[src/rtl/seg7_scan_ctrl_if.sv]
// Frame-load handshake plus the multiplexed display pins of the scan controller.
// The upstream datapath uses master; the controller uses slave.
interface seg7_scan_ctrl_if #(
    parameter int unsigned DIGITS = 8
);
    logic                load_valid;
    logic                load_ready;
    logic [4*DIGITS-1:0] data_in;
    logic [DIGITS-1:0]   en_in;
    logic [DIGITS-1:0]   dp_in;
    logic                frame_start;
    logic [6:0]          HEX;
    logic                DP;
    logic [DIGITS-1:0]   AN;

    modport master (
        output load_valid, data_in, en_in, dp_in,
        input  load_ready, frame_start, HEX, DP, AN
    );

    modport slave (
        input  load_valid, data_in, en_in, dp_in,
        output load_ready, frame_start, HEX, DP, AN
    );
endinterface

[src/rtl/seg7_scan_ctrl.sv]
// Time-multiplexed scan scheduler for a shared multi-digit 7-segment display.
// Frames wait in a pending buffer and reach the shadow copy only at frame start, so nothing tears.
module seg7_scan_ctrl #(
    parameter int unsigned DIGITS = 8,
    parameter int unsigned DIV    = 100000,
    parameter int unsigned BLANK  = 1000
) (
    input logic             clk,
    input logic             reset,
    seg7_scan_ctrl_if.slave bus
);
    localparam int unsigned CW = $clog2(DIV);
    localparam int unsigned DW = (DIGITS > 2) ? $clog2(DIGITS) : 1;

    localparam logic [CW-1:0] CNT_LAST = CW'(DIV - 1);
    localparam logic [CW-1:0] SHOW_END = CW'(DIV - BLANK);
    localparam logic [DW-1:0] DIG_LAST = DW'(DIGITS - 1);

    localparam logic SLOT_SHOW  = 1'b0;
    localparam logic SLOT_BLANK = 1'b1;

    // Slot counter and digit pointer
    logic [CW-1:0] cnt_q, cnt_d;
    logic [DW-1:0] digit_q, digit_d;
    logic          cnt_wrap;
    logic          frame_wrap;
    logic          slot;

    always_comb begin
        cnt_wrap   = (cnt_q == CNT_LAST);
        frame_wrap = cnt_wrap && (digit_q == DIG_LAST);
        cnt_d      = cnt_wrap ? '0 : cnt_q + CW'(1);
        digit_d    = digit_q;
        if (cnt_wrap) begin
            digit_d = (digit_q == DIG_LAST) ? '0 : digit_q + DW'(1);
        end
        slot = (cnt_q < SHOW_END) ? SLOT_SHOW : SLOT_BLANK;
    end

    always_ff @(posedge clk or negedge reset) begin
        if (!reset) begin
            cnt_q   <= '0;
            digit_q <= '0;
        end else begin
            cnt_q   <= cnt_d;
            digit_q <= digit_d;
        end
    end

    // Pending and shadow frame buffers
    logic [4*DIGITS-1:0] pend_data_q, sh_data_q;
    logic [DIGITS-1:0]   pend_en_q, pend_dp_q;
    logic [DIGITS-1:0]   sh_en_q, sh_dp_q;
    logic                pend_full_q;
    logic                accept;
    logic                promote;

    assign accept         = bus.load_valid & ~pend_full_q;
    assign promote        = frame_wrap & pend_full_q;
    assign bus.load_ready = ~pend_full_q;

    // A frame accepted on the boundary edge itself waits a full frame: promote needs pend_full_q.
    always_ff @(posedge clk or negedge reset) begin
        if (!reset) begin
            pend_data_q <= '0;
            pend_en_q   <= '0;
            pend_dp_q   <= '0;
            pend_full_q <= 1'b0;
            sh_data_q   <= '0;
            sh_en_q     <= '0;
            sh_dp_q     <= '0;
        end else if (promote) begin
            sh_data_q   <= pend_data_q;
            sh_en_q     <= pend_en_q;
            sh_dp_q     <= pend_dp_q;
            pend_full_q <= 1'b0;
        end else if (accept) begin
            pend_data_q <= bus.data_in;
            pend_en_q   <= bus.en_in;
            pend_dp_q   <= bus.dp_in;
            pend_full_q <= 1'b1;
        end
    end

    // Glyph lookup for the digit currently owning the slot
    logic [3:0] nib;
    logic       en_cur;
    logic       dp_cur;
    logic [6:0] seg_on;

    always_comb begin
        nib    = sh_data_q[{digit_q, 2'b00} +: 4];
        en_cur = sh_en_q[digit_q];
        dp_cur = sh_dp_q[digit_q];
        seg_on = 7'h00;
        unique case (nib)
            4'h0: seg_on = 7'h3F;
            4'h1: seg_on = 7'h06;
            4'h2: seg_on = 7'h5B;
            4'h3: seg_on = 7'h4F;
            4'h4: seg_on = 7'h66;
            4'h5: seg_on = 7'h6D;
            4'h6: seg_on = 7'h7D;
            4'h7: seg_on = 7'h07;
            4'h8: seg_on = 7'h7F;
            4'h9: seg_on = 7'h6F;
            4'hA: seg_on = 7'h77;
            4'hB: seg_on = 7'h7C;
            4'hC: seg_on = 7'h39;
            4'hD: seg_on = 7'h5E;
            4'hE: seg_on = 7'h79;
            4'hF: seg_on = 7'h71;
        endcase
    end

    // Registered pin drivers; a disabled digit keeps its anode off but still uses its slot.
    logic [DIGITS-1:0] an_q, an_d;
    logic [6:0]        hex_q, hex_d;
    logic              dp_q, dp_d;
    logic              fs_q;

    always_comb begin
        an_d  = '1;
        hex_d = 7'h7F;
        dp_d  = 1'b1;
        if (slot == SLOT_SHOW) begin
            an_d[digit_q] = ~en_cur;
            hex_d         = ~seg_on;
            dp_d          = ~(dp_cur & en_cur);
        end
    end

    always_ff @(posedge clk or negedge reset) begin
        if (!reset) begin
            an_q  <= '1;
            hex_q <= 7'h7F;
            dp_q  <= 1'b1;
            fs_q  <= 1'b0;
        end else begin
            an_q  <= an_d;
            hex_q <= hex_d;
            dp_q  <= dp_d;
            fs_q  <= frame_wrap;
        end
    end

    assign bus.AN          = an_q;
    assign bus.HEX         = hex_q;
    assign bus.DP          = dp_q;
    assign bus.frame_start = fs_q;
endmodule

[src/flat_wrapper.sv]
// flat-port wrapper written by rule: the top's interface ports become plain ports
module seg7_scan_ctrl_flat 
#(
    parameter int unsigned DIGITS = 8,
    parameter int unsigned DIV    = 100000,
    parameter int unsigned BLANK  = 1000
)
  (clk, reset, bus_load_valid, bus_data_in, bus_en_in, bus_dp_in, bus_load_ready, bus_frame_start, bus_HEX, bus_DP, bus_AN);
  seg7_scan_ctrl_if #(.DIGITS(DIGITS)) bus_i ();
  input logic clk;
  input logic reset;
  input wire logic [$bits(bus_i.load_valid)-1:0] bus_load_valid;
  input wire logic [$bits(bus_i.data_in)-1:0] bus_data_in;
  input wire logic [$bits(bus_i.en_in)-1:0] bus_en_in;
  input wire logic [$bits(bus_i.dp_in)-1:0] bus_dp_in;
  output wire logic [$bits(bus_i.load_ready)-1:0] bus_load_ready;
  output wire logic [$bits(bus_i.frame_start)-1:0] bus_frame_start;
  output wire logic [$bits(bus_i.HEX)-1:0] bus_HEX;
  output wire logic [$bits(bus_i.DP)-1:0] bus_DP;
  output wire logic [$bits(bus_i.AN)-1:0] bus_AN;
  assign bus_i.load_valid = bus_load_valid;
  assign bus_i.data_in = bus_data_in;
  assign bus_i.en_in = bus_en_in;
  assign bus_i.dp_in = bus_dp_in;
  assign bus_load_ready = bus_i.load_ready;
  assign bus_frame_start = bus_i.frame_start;
  assign bus_HEX = bus_i.HEX;
  assign bus_DP = bus_i.DP;
  assign bus_AN = bus_i.AN;
  seg7_scan_ctrl #(.DIGITS(DIGITS), .DIV(DIV), .BLANK(BLANK)) u_core (.clk(clk), .reset(reset), .bus(bus_i));
endmodule
[config.mk]
export PLATFORM = ihp-sg13g2
export DESIGN_NAME = seg7_scan_ctrl_flat
export DESIGN_NICKNAME = d
export VERILOG_FILES = /design/src/rtl/seg7_scan_ctrl_if.sv /design/src/rtl/seg7_scan_ctrl.sv /design/src/flat_wrapper.sv
export SDC_FILE = /design/constraint.sdc
export NUM_CORES = 1
export LEC_CHECK = 0
export BUFFER_PORTS_ARGS = -buffer_cell sg13g2_buf_2
export CORE_ASPECT_RATIO = 1.1
export CORE_MARGIN = 25
export CORE_UTILIZATION = 52
export CTS_CLUSTER_DIAMETER = 80
export CTS_CLUSTER_SIZE = 7
export DETAILED_ROUTE_END_ITERATION = 8
export PLACE_DENSITY = 0.87
export SLEW_MARGIN = 20
export SYNTH_ARGS = -nofsm -noshare
export SYNTH_HDL_FRONTEND = slang
export SYNTH_SLANG_ARGS = --single-unit
[constraint.sdc]
create_clock -name clk -period 1.8 [get_ports clk]
set_clock_uncertainty 0.2 [all_clocks]
set_input_delay 0.09 -clock clk [delete_from_list [all_inputs] [get_ports clk]]
set_output_delay 0.09 -clock clk [all_outputs]
set_load 0.005 [all_outputs]
==> results of run 1 <==
[worst paths after layout]
kind                              startpoint                     end  slack, ps
setup / recovery           u_core.digit_q[2]       u_core.bus.HEX[5]         70
hold reg to reg              u_core.cnt_q[4]         u_core.cnt_q[4]        100
max in group asynchronous              reset    u_core.sh_data_q[13]        740
min in group asynchronous              reset  u_core.pend_data_q[10]        310
hold / removal                bus_data_in[0]   u_core.pend_data_q[0]         70
setup reg to reg           u_core.digit_q[2]       u_core.bus.HEX[5]         70
[through the flow]
| stage | setup slack [ps] | hold WS, ps |
|---|---|---|
| floorplan | 85.3 | -13.0 |
| global placement | 148 | 78.5 |
| detailed placement | 98.6 | 79.7 |
| CTS | 51.1 | 39.0 |
| global route | -11.0 | 37.5 |
| finish | 69.2 | 69.7 |
[logic make-up (layout without fill, tap and decap cells)]
logic type | Yosys count | count (layout) | share of synthesized area (%)
DFF | 134 | 134 | 61.7
muxes | 112 | 112 | 20.6
and+or+nand+nor | 86 | 86 | 7.44
buffers and inverters | 51 | 259 | 4.95
AOI/OAI and AO/OA | 27 | 27 | 2.69
xor gates and xnor gates | 19 | 19 | 2.59
[repair_timing]
item / 4_1_cts / 5_1_grt
hold buffers: 52 / 0
hold endpoints to repair: 66 / 0
endpoints found under the setup margin: 0 / 27
gates resized for setup: 0 / 7
setup buffers: 0 / 1
[placed cells by master (no fill, tap or decap), types with 5 or more instances in the layout]
cell type      Yosys  layout
a21oi_1           10      10
mux4_1             7       7
o21ai_1            6       6
dfrbpq_1         134     133
buf_8              7      34
nor2_1            17      17
inv_1             24      30
nand2_1           16      16
nand3_1           11      11
buf_1             14      45
dlygate4sd3_1      0      52
xor2_1             5       5
buf_16             2      16
and4_1             7       7
xnor2_1           14      14
nor3_1             6       6
a221oi_1           5       5
buf_4              0       7
buf_2              3      74
nor2b_1            6       6
mux2_2             9       9
mux2_1            96      96
[layout make-up]
class	instances	area share (%)
Clock inverter	6	0.237
Clock buffer	49	10.9
Multi-Input combinational cell	244	25.8
Sequential cell	134	47.7
Inverter	25	1.03
Timing Repair Buffer	179	14.3
[flip-flops by register name, summed over array words and instances, names as in the netlist]
signal / count
u_core.pend_full_q: 1
u_core.sh_data_q: 32
u_core.bus.HEX: 7
u_core.bus.DP: 1
u_core.cnt_q: 17
u_core.digit_q: 3
u_core.sh_dp_q: 8
u_core.pend_dp_q: 8
u_core.pend_en_q: 8
u_core.bus.AN: 8
u_core.bus.frame_start: 1
u_core.sh_en_q: 8
u_core.pend_data_q: 32
[worst reg2reg max path, stage by stage (launching register included)]
cell,delay [ps]
dfrbpq_1,230
buf_2,210
mux2_1,160
a22oi_1,70
a22oi_1,280
buf_1,190
and4_1,200
nor3_1,50
[power by group through the flow]
stage / sequential, W / clock [W] / combinational [W]
floorplan: 0.00410 / 0 / 0.0000264
global placement: 0.00410 / 0 / 0.000111
detailed placement: 0.00410 / 0 / 0.000115
CTS: 0.00407 / 0.00374 / 0.000185
global route: 0.00408 / 0.00395 / 0.000203
finish: 0.00408 / 0.00378 / 0.000189
[metal layers]
metal   vias up  part of all wire [%]
Metal2     1887                    54
Metal4        2                   4.9
Metal1     2023                     -
Metal5        -                     0
Metal3      118                    41
==> run_results.csv, run 1 <==
group,metric,value,unit
sta,hold_viol,0,
floorplan,tap-cell-count,0,
worst_setup_path,reg2reg_depth,7,
route,drt-metal2-wl,11.2,mm
synthesis,ys_seq_area_share,61.7,%
floorplan,die_h,200,µm
power,sequentialPowerShare,50.6,%
floorplan,row_count,39,
worst_setup_path,cp.depth,7,
global_route,metal3_usage,11.1,%
outcome,status,"complete, but fails checks",
worst_setup_path,critPathMaxStageDelay,280,ps
worst_setup_path,worstPathRequired,1840,ps
worst_setup_path,cpMostUsedCell,"a22oi_1",
worst_setup_path,path_buf_inv,2,
run,maxCapViolCount,0,
synthesis,synth.most_common_cell,"dfrbpq_1",
finish,nets,684,
route,ant_nets,0,
power,clkPwrFrac,47.0,%
synthesis,syn-instance-count,429,
sta,drv_fanout,1,
global_route,grt_pass1_wl,31.3,mm
place,gp_congestion,0.484,
worst_setup_path,cp.arrival,1770,ps
sta,min_period,1730,ps
finish,diodes,0,
sta,setup_viol,0,
finish,drive_above_1_share,22.8,%
hold_path,whs_path_depth,3,
place,hpwlAfterDp,13.0,mm
worst_setup_path,worstSetupEndpointType,"flop",
worst_setup_path,cp_max_fo,8,
finish,utilization,68.8,%
floorplan,die_w,186,µm
route,drtPass1Iterations,4,
sta,fmax,0.578,GHz
route,totalWireLength,20.7,mm
place,dp.cells,529,
route,wl_metal4,1.02,mm
synthesis,ys_ff_latch,134,
clocking,numCtsBuffers,49,
worst_setup_path,path_cells,"buf_2 > mux2_1 > a22oi_1 > a22oi_1 > buf_1 > and4_1 > nor3_1",
sta,maxSlewHeadroom,86.6,%
finish,multi_input_area,0.00355,mm²
finish,n_fill_cell,768,
synthesis,postSynthAreaPerCell,24.8,µm²
power,pwr_density_cell,585,mW/mm²
global_route,gr-usage-metal2,20.2,%
synthesis,synthTopCellsByCount,"134 x dfrbpq_1, 96 x mux2_1, 24 x inv_1, 17 x nor2_1, 16 x nand2_1",
floorplan,ios,69,
floorplan,dieArea,0.0373,mm²
power,p_leak,532,nW
clocking,clk_latency,380,ps
place,post_dp_cell_area,0.0113,mm²
floorplan,core,0.0200,mm²
worst_setup_path,crit_family,"buffers and inverters",
global_route,grt-ovfl-total,0,
synthesis,synth_top_area_share,61.7,%
finish,final_cells,637,
finish,fin_area,0.0138,mm²
route,drt_iter0_drc,170,
synthesis,syn_nets,480,
synthesis,synthFlopType,"dfrbpq_1",
floorplan,initial_core_util,53.1,%
power,power.share.combinational,2.3,%
synthesis,syn_area,0.0106,mm²
power,p_sw_share,15.4,%
route,drc,0,
clocking,cts_max_level,5,
route,dr_total_vias,4030,
power,intPower,0.00681,W
finish,seq_area,0.00657,mm²
hold_path,hold_path.class,"input pin to flop",
sta,finalMaxSlewViolations,0,
clocking,cts_buffer_depth,3,
outcome,violations,"max-fanout violations",
sta,min_period_over_period,96.2,%
route,vias_per_cell,6.33,
global_route,first_global_vias,4351,
global_route,use_metal4,0.519,%
worst_setup_path,slowest_stage,"a22oi_1",
clocking,cts_tree,"done",
synthesis,synthTopCellsByArea,"dfrbpq_1 62%, mux2_1 16%, mux4_1 2.5%",
global_route,track_usage,7.69,%
global_route,grt_max_degree,17,
sta,tightest_slew,335,ps
synthesis,synth.largest_area_cell,"dfrbpq_1",
sta,fin_setup_tns,0,ps
worst_setup_path,critPathLaunchType,"flop",
clocking,clk_pin_slew,30,ps
route,wl_per_cell,32.4,µm
power,power.total,0.00805,W
route,wl_metal3,8.46,mm
global_route,busiest_layer,"Metal2",
place,port_buffers,68,
worst_setup_path,path_class,"flop to flop",
synthesis,yosys_warnings,1,
clocking,clock-sinks,134,
clocking,cts-root-buf,"buf_8",
power,ir_worst_vdd,5.78,mV
finish,area_delta_synth_final,29.5,%
synthesis,ys_types,31,
global_route,antenna_found_initial,0,
power,p_sw,0.00124,W
Note: power is estimated with default switching activity, not from simulation.
==> run 2: changes to the inputs <==
Settings changed: CTS_CLUSTER_SIZE 7 to 4, GPL_TIMING_DRIVEN set to 0.
==> run 2 against run 1 <==
The flow still finishes with violations (max-fanout violations). Register-to-register slack lost 50 ps. Design area grew 3.4%. Sequential share of layout area shrank 1.5 points. Via count grew 8.3%. Flip-flop and latch count is the same. Largest cell class unchanged.
==> run_results.csv, run 2 (synthesis gave the netlist of run 1 again) <==
group,metric,value,unit
route,totalWireLength,22.6,mm
sta,rsz0062_at_grt,"yes",
finish,final_common_cell,"dfrbpq_1",
hold_path,min_from,"bus_dp_in[4]",
finish,drive_above_1_share,26.2,%
sta,hold_viol,0,
floorplan,die_w,186,µm
finish,largest_registers,"u_core.pend_data_q: 32 flops, u_core.sh_data_q: 32 flops, u_core.cnt_q: 17 flops",
run,maxCapViolCount,0,
clocking,cts_max_level,5,
route,ant_nets,0,
worst_setup_path,critPathLaunchType,"flop",
floorplan,dieArea,0.0373,mm²
finish,layout_common_cells,"127 x dfrbpq_1, 96 x mux2_1, 77 x buf_2",
clocking,clk_pin_slew,30,ps
route,dr_total_vias,4365,
worst_setup_path,cp.arrival,1830,ps
floorplan,initial_core_util,53.1,%
hold_path,whs_path_depth,3,
route,drt_iter0_drc,277,
sta,setup_viol,0,
clocking,clk_latency,380,ps
worst_setup_path,path_class,"flop to flop",
finish,area_delta_synth_final,34.0,%
sta,tightest_slew,339,ps
sta,min_period,1790,ps
global_route,grt_max_degree,17,
global_route,grt_pass1_wl,32.2,mm
route,wl_per_cell,34.4,µm
global_route,antenna_found_initial,0,
power,pwr_density_cell,564,mW/mm²
global_route,first_global_vias,4390,
worst_setup_path,rr_startpoint,"u_core.digit_q[0]",
power,ir_worst_vdd,5.84,mV
place,post_dp_cell_area,0.0115,mm²
global_route,grt-ovfl-total,0,
outcome,status,"complete, but fails checks",
place,port_buffers,68,
sta,min_period_over_period,99.2,%
worst_setup_path,r2r_end,"u_core.sh_data_q[8]",
floorplan,tap-cell-count,0,
route,vias_per_cell,6.64,
global_route,track_usage,7.88,%
power,p_leak,520,nW
hold_path,hold_path.class,"input pin to flop",
floorplan,row_count,39,
floorplan,die_h,200,µm
place,gp_congestion,0.486,
sta,drv_fanout,1,
finish,diodes,0,
hold_path,hold_path_end,"u_core.pend_dp_q[4]",
worst_setup_path,cp_max_fo,8,
clocking,cts_tree,"done",
route,drc,0,
clocking,cts_buffer_depth,3,
clocking,cts-root-buf,"buf_8",
floorplan,ios,69,
clocking,clock-sinks,134,
power,power.total,0.00803,W
sta,maxSlewHeadroom,86.5,%
sta,finalMaxSlewViolations,0,
floorplan,core,0.0200,mm²
route,drtPass1Iterations,4,
worst_setup_path,reg2reg_depth,9,
worst_setup_path,worstPathRequired,1840,ps
clocking,numCtsBuffers,49,
sta,whs,65.8,ps
worst_setup_path,worstSetupEndpointType,"flop",
finish,nets,704,
finish,fin_area,0.0142,mm²
place,hpwlAfterDp,13.9,mm
outcome,violations,"max-fanout violations",
sta,fmax,0.560,GHz
worst_setup_path,reg2reg_slack,10,ps
[run 2: cell count changes in the layout (fill, tap and decap cells not counted), moves of 2 or more]
cell           previous run  this run
buf_16                   16        20
dfrbpq_1                133       127
buf_2                    74        77
dlygate4sd3_1            52        50
dfrbpq_2                  1         7
buf_1                    45        52
buf_8                    34        44
buf_4                     7         5
[run 2: final cells by class]
| class | count | area, µm² |
|---|---|---|
| multi-input cells | 244 | 3580 |
| clock buffers | 49 | 1500 |
| flip-flops and latches | 134 | 6580 |
| fillers | 719 | 5780 |
| plain buffers | 24 | 354 |
| clock inverters | 6 | 32.7 |
| repair buffers | 175 | 2050 |
| inverters | 25 | 143 |
[run 2: power by group]
group	total [W]	internal (W)	switching (W)
Sequential	0.00408	0.00405	0.0000231
Clock	0.00377	0.00264	0.00113
Combinational	0.000188	0.000115	0.0000730
[run 2: what timing repair did]
item,in CTS,in global routing
hold endpoints to repair,53,0
hold buffers,50,0
setup endpoints to repair,56,60
setup buffers,5,12
resized for setup,23,21
pin swaps,6,5
cloned,0,0
[run 2: worst max-delay path by stage]
stage / slack, ps / start / to
after floorplan: 90 / u_core.cnt_q[0] / u_core.sh_en_q[6]
after global routing: -80 / u_core.digit_q[0] / u_core.sh_data_q[8]
final: 10 / u_core.digit_q[0] / u_core.sh_data_q[8]
after global placement: -280 / reset / u_core.pend_dp_q[0]
after CTS: 4 / u_core.digit_q[1] / u_core.bus.HEX[3]
after detailed placement: -660 / u_core.cnt_q[0] / u_core.sh_dp_q[0]
[run 2: per-stage QoR]
step | std cells | setup slack [ps] | util (%) | setup TNS [ps]
after floorplan | 429 | 85.3 | - | 0
after global placement | 497 | -282 | 56.2 | -32720
after detailed placement | 536 | -663 | 57.6 | -15770
after CTS | 645 | 4.12 | 70.0 | 0
after global routing | 657 | -80.2 | 71.1 | -821
final | 657 | 14.3 | 71.1 | 0
[run 2: worst max-delay path, cell delays in order, from the launching register on]
cell	delay (ps)
dfrbpq_1	180
buf_1	180
inv_4	110
nor2_1	190
and4_1	260
buf_8	120
buf_16	70
buf_16	60
buf_4	100
mux2_2	180
[run 2: routing by layer]
metal | routed length [µm] | global-route usage (%)
Metal2 | 12600 | 21.4
Metal3 | 8800 | 10.9
Metal4 | 1170 | 0.338
Metal5 | 0 | 0
==> run 3: changes to the inputs <==
Settings changed: CELL_PAD_IN_SITES_DETAIL_PLACEMENT set to 1, CELL_PAD_IN_SITES_GLOBAL_PLACEMENT set to 1, CORE_UTILIZATION 52 to 44, PLACE_DENSITY 0.87 to 0.86.
==> run 3 against run 2 <==
The run still ends with max-fanout violations unresolved. First-iteration DRC count is 25% lower. Largest cell class unchanged. Core utilization is 9.7 points lower. Clock power is essentially flat. Critical path type unchanged. Sequential share of layout area is 0.38 points lower. Global-route usage grew 0.11 points.
==> run_results.csv, run 3 (synthesis gave the netlist of run 1 again) <==
group,metric,value,unit
outcome,status,"complete, but fails checks",
outcome,violations,"max-fanout violations",
hold_path,hold_path.class,"input pin to flop",
floorplan,initial_core_util,45.4,%
global_route,antenna_found_initial,0,
clocking,cts-root-buf,"buf_8",
sta,fmax,0.565,GHz
finish,largest_registers,"u_core.pend_data_q: 32 flops, u_core.sh_data_q: 32 flops, u_core.cnt_q: 17 flops",
floorplan,core,0.0234,mm²
floorplan,row_count,42,
finish,area_delta_synth_final,35.1,%
finish,diodes,0,
route,drt-metal2-wl,14.6,mm
route,vias_per_cell,6.53,
sta,rsz0062_at_grt,"yes",
hold_path,min_from,"bus_data_in[3]",
finish,n_fill_cell,1291,
floorplan,tap-cell-count,0,
route,highest_layer,"Metal4",
global_route,first_global_vias,4697,
floorplan,dieArea,0.0422,mm²
floorplan,die_h,213,µm
worst_setup_path,worstPathRequired,1830,ps
clocking,clock-sinks,134,
sta,min_period_over_period,98.4,%
route,wl_per_cell,38.1,µm
route,wl_metal3,9.89,mm
route,wl_metal4,823,µm
sta,finalMaxSlewViolations,0,
hold_path,whs_path_depth,3,
clocking,cts_buffer_depth,3,
finish,layout_common_cells,"125 x dfrbpq_1, 96 x mux2_1, 80 x buf_2",
place,port_buffers,68,
worst_setup_path,rr_startpoint,"u_core.digit_q[1]",
floorplan,die_w,198,µm
global_route,track_usage,7.99,%
sta,tightest_slew,374,ps
clocking,cts_max_level,5,
global_route,grt_max_degree,17,
place,gp_congestion,0.503,
floorplan,ios,69,
worst_setup_path,path_class,"flop to flop",
route,totalWireLength,25.4,mm
route,ant_nets,0,
hold_path,hold_path_end,"u_core.pend_data_q[3]",
clocking,numCtsBuffers,49,
clocking,clk_pin_slew,30,ps
worst_setup_path,reg2reg_depth,11,
power,p_leak,637,nW
worst_setup_path,cp_max_fo,8,
clocking,clk_latency,380,ps
finish,final_common_cell,"dfrbpq_1",
worst_setup_path,r2r_end,"u_core.bus.HEX[3]",
sta,hold_viol,0,
worst_setup_path,worstSetupEndpointType,"flop",
route,drc,0,
worst_setup_path,critPathLaunchType,"flop",
sta,drv_fanout,1,
sta,min_period,1770,ps
sta,setup_viol,0,
clocking,cts_tree,"done",
route,drtPass1Iterations,4,
place,dp.cells,538,
finish,nets,712,
place,hpwlAfterDp,15.4,mm
power,pwr_density_cell,562,mW/mm²
worst_setup_path,cp.arrival,1810,ps
route,drt_iter0_drc,209,
finish,final_cells,665,
power,ir_worst_vdd,5.08,mV
global_route,grt-ovfl-total,0,
sta,maxSlewHeadroom,85.1,%
finish,drive_above_1_share,27.4,%
worst_setup_path,reg2reg_slack,30,ps
global_route,grt_pass1_wl,37.2,mm
route,dr_total_vias,4342,
power,power.total,0.00807,W
run,maxCapViolCount,0,
-- run 3: cell count changes in the layout (fill, tap and decap cells not counted), moves of 2 or more --
cell and change:
nor2_1 -2, dfrbpq_2 +2, buf_2 +3, buf_1 +5, nor2_2 +2, dfrbpq_1 -2
-- run 3: worst max-delay path by stage --
stage | startpoint | to | slack (ps) | depth (start not counted)
after floorplan | u_core.cnt_q[0] | u_core.sh_en_q[6] | 90 | 10
after global placement | reset | u_core.pend_dp_q[0] | -290 | 1
after detailed placement | u_core.cnt_q[0] | u_core.sh_dp_q[6] | -620 | 12
after CTS | u_core.cnt_q[6] | u_core.sh_dp_q[0] | 1 | 11
after global routing | u_core.digit_q[2] | u_core.bus.HEX[3] | -70 | 12
final | u_core.digit_q[1] | u_core.bus.HEX[3] | 30 | 11
-- run 3: final cells by class --
| class | count | area (µm²) | share of cell area, % |
|---|---|---|---|
| inverters | 25 | 147 | 1.02 |
| repair buffers | 182 | 2110 | 14.7 |
| clock inverters | 6 | 32.7 | 0.227 |
| plain buffers | 25 | 377 | 2.63 |
| multi-input cells | 244 | 3610 | 25.1 |
| clock buffers | 49 | 1500 | 10.5 |
| flip-flops and latches | 134 | 6580 | 45.8 |
-- run 3: per-stage QoR --
| step | setup TNS (ps) | setup WS (ps) | hold slack (ps) | util [%] | instance area (µm²) |
|---|---|---|---|---|---|
| after floorplan | 0 | 85.3 | -13.0 | - | 10600 |
| after global placement | -35600 | -291 | 76.6 | 48.1 | 11200 |
| after detailed placement | -15330 | -625 | 80.5 | 49.4 | 11500 |
| after CTS | 0 | 1.25 | 55.8 | 60.0 | 14000 |
| after global routing | -192 | -70.1 | 45.6 | 61.4 | 14400 |
| final | 0 | 28.7 | 68.5 | 61.4 | 14400 |
-- run 3: layer usage --
layer / global-route usage (%) / up-vias
Metal1: - / 2084
Metal5: 0 / -
Metal4: 0.116 / 0
Metal2: 21.9 / 2167
Metal3: 11.2 / 91
-- run 3: critical path: stages (launching register included) --
cell,delay [ps]
dfrbpq_2,230
buf_2,110
buf_4,130
nor2_2,70
a221oi_1,220
a22oi_1,150
buf_2,120
buf_1,70
buf_1,60
mux2_1,130
nand2_1,80
a21oi_2,70
-- run 3: power breakdown --
part | switching (W) | internal [W]
logic | 0.0000761 | 0.000116
registers | 0.0000235 | 0.00405
clock network | 0.00116 | 0.00264
-- run 3: what timing repair did --
item | in CTS | in global routing
gates resized for setup | 23 | 32
pin swaps | 5 | 8
setup buffers | 8 | 15
setup endpoints to repair | 52 | 61
hold buffers | 50 | 0
endpoints found under the hold margin | 51 | 0
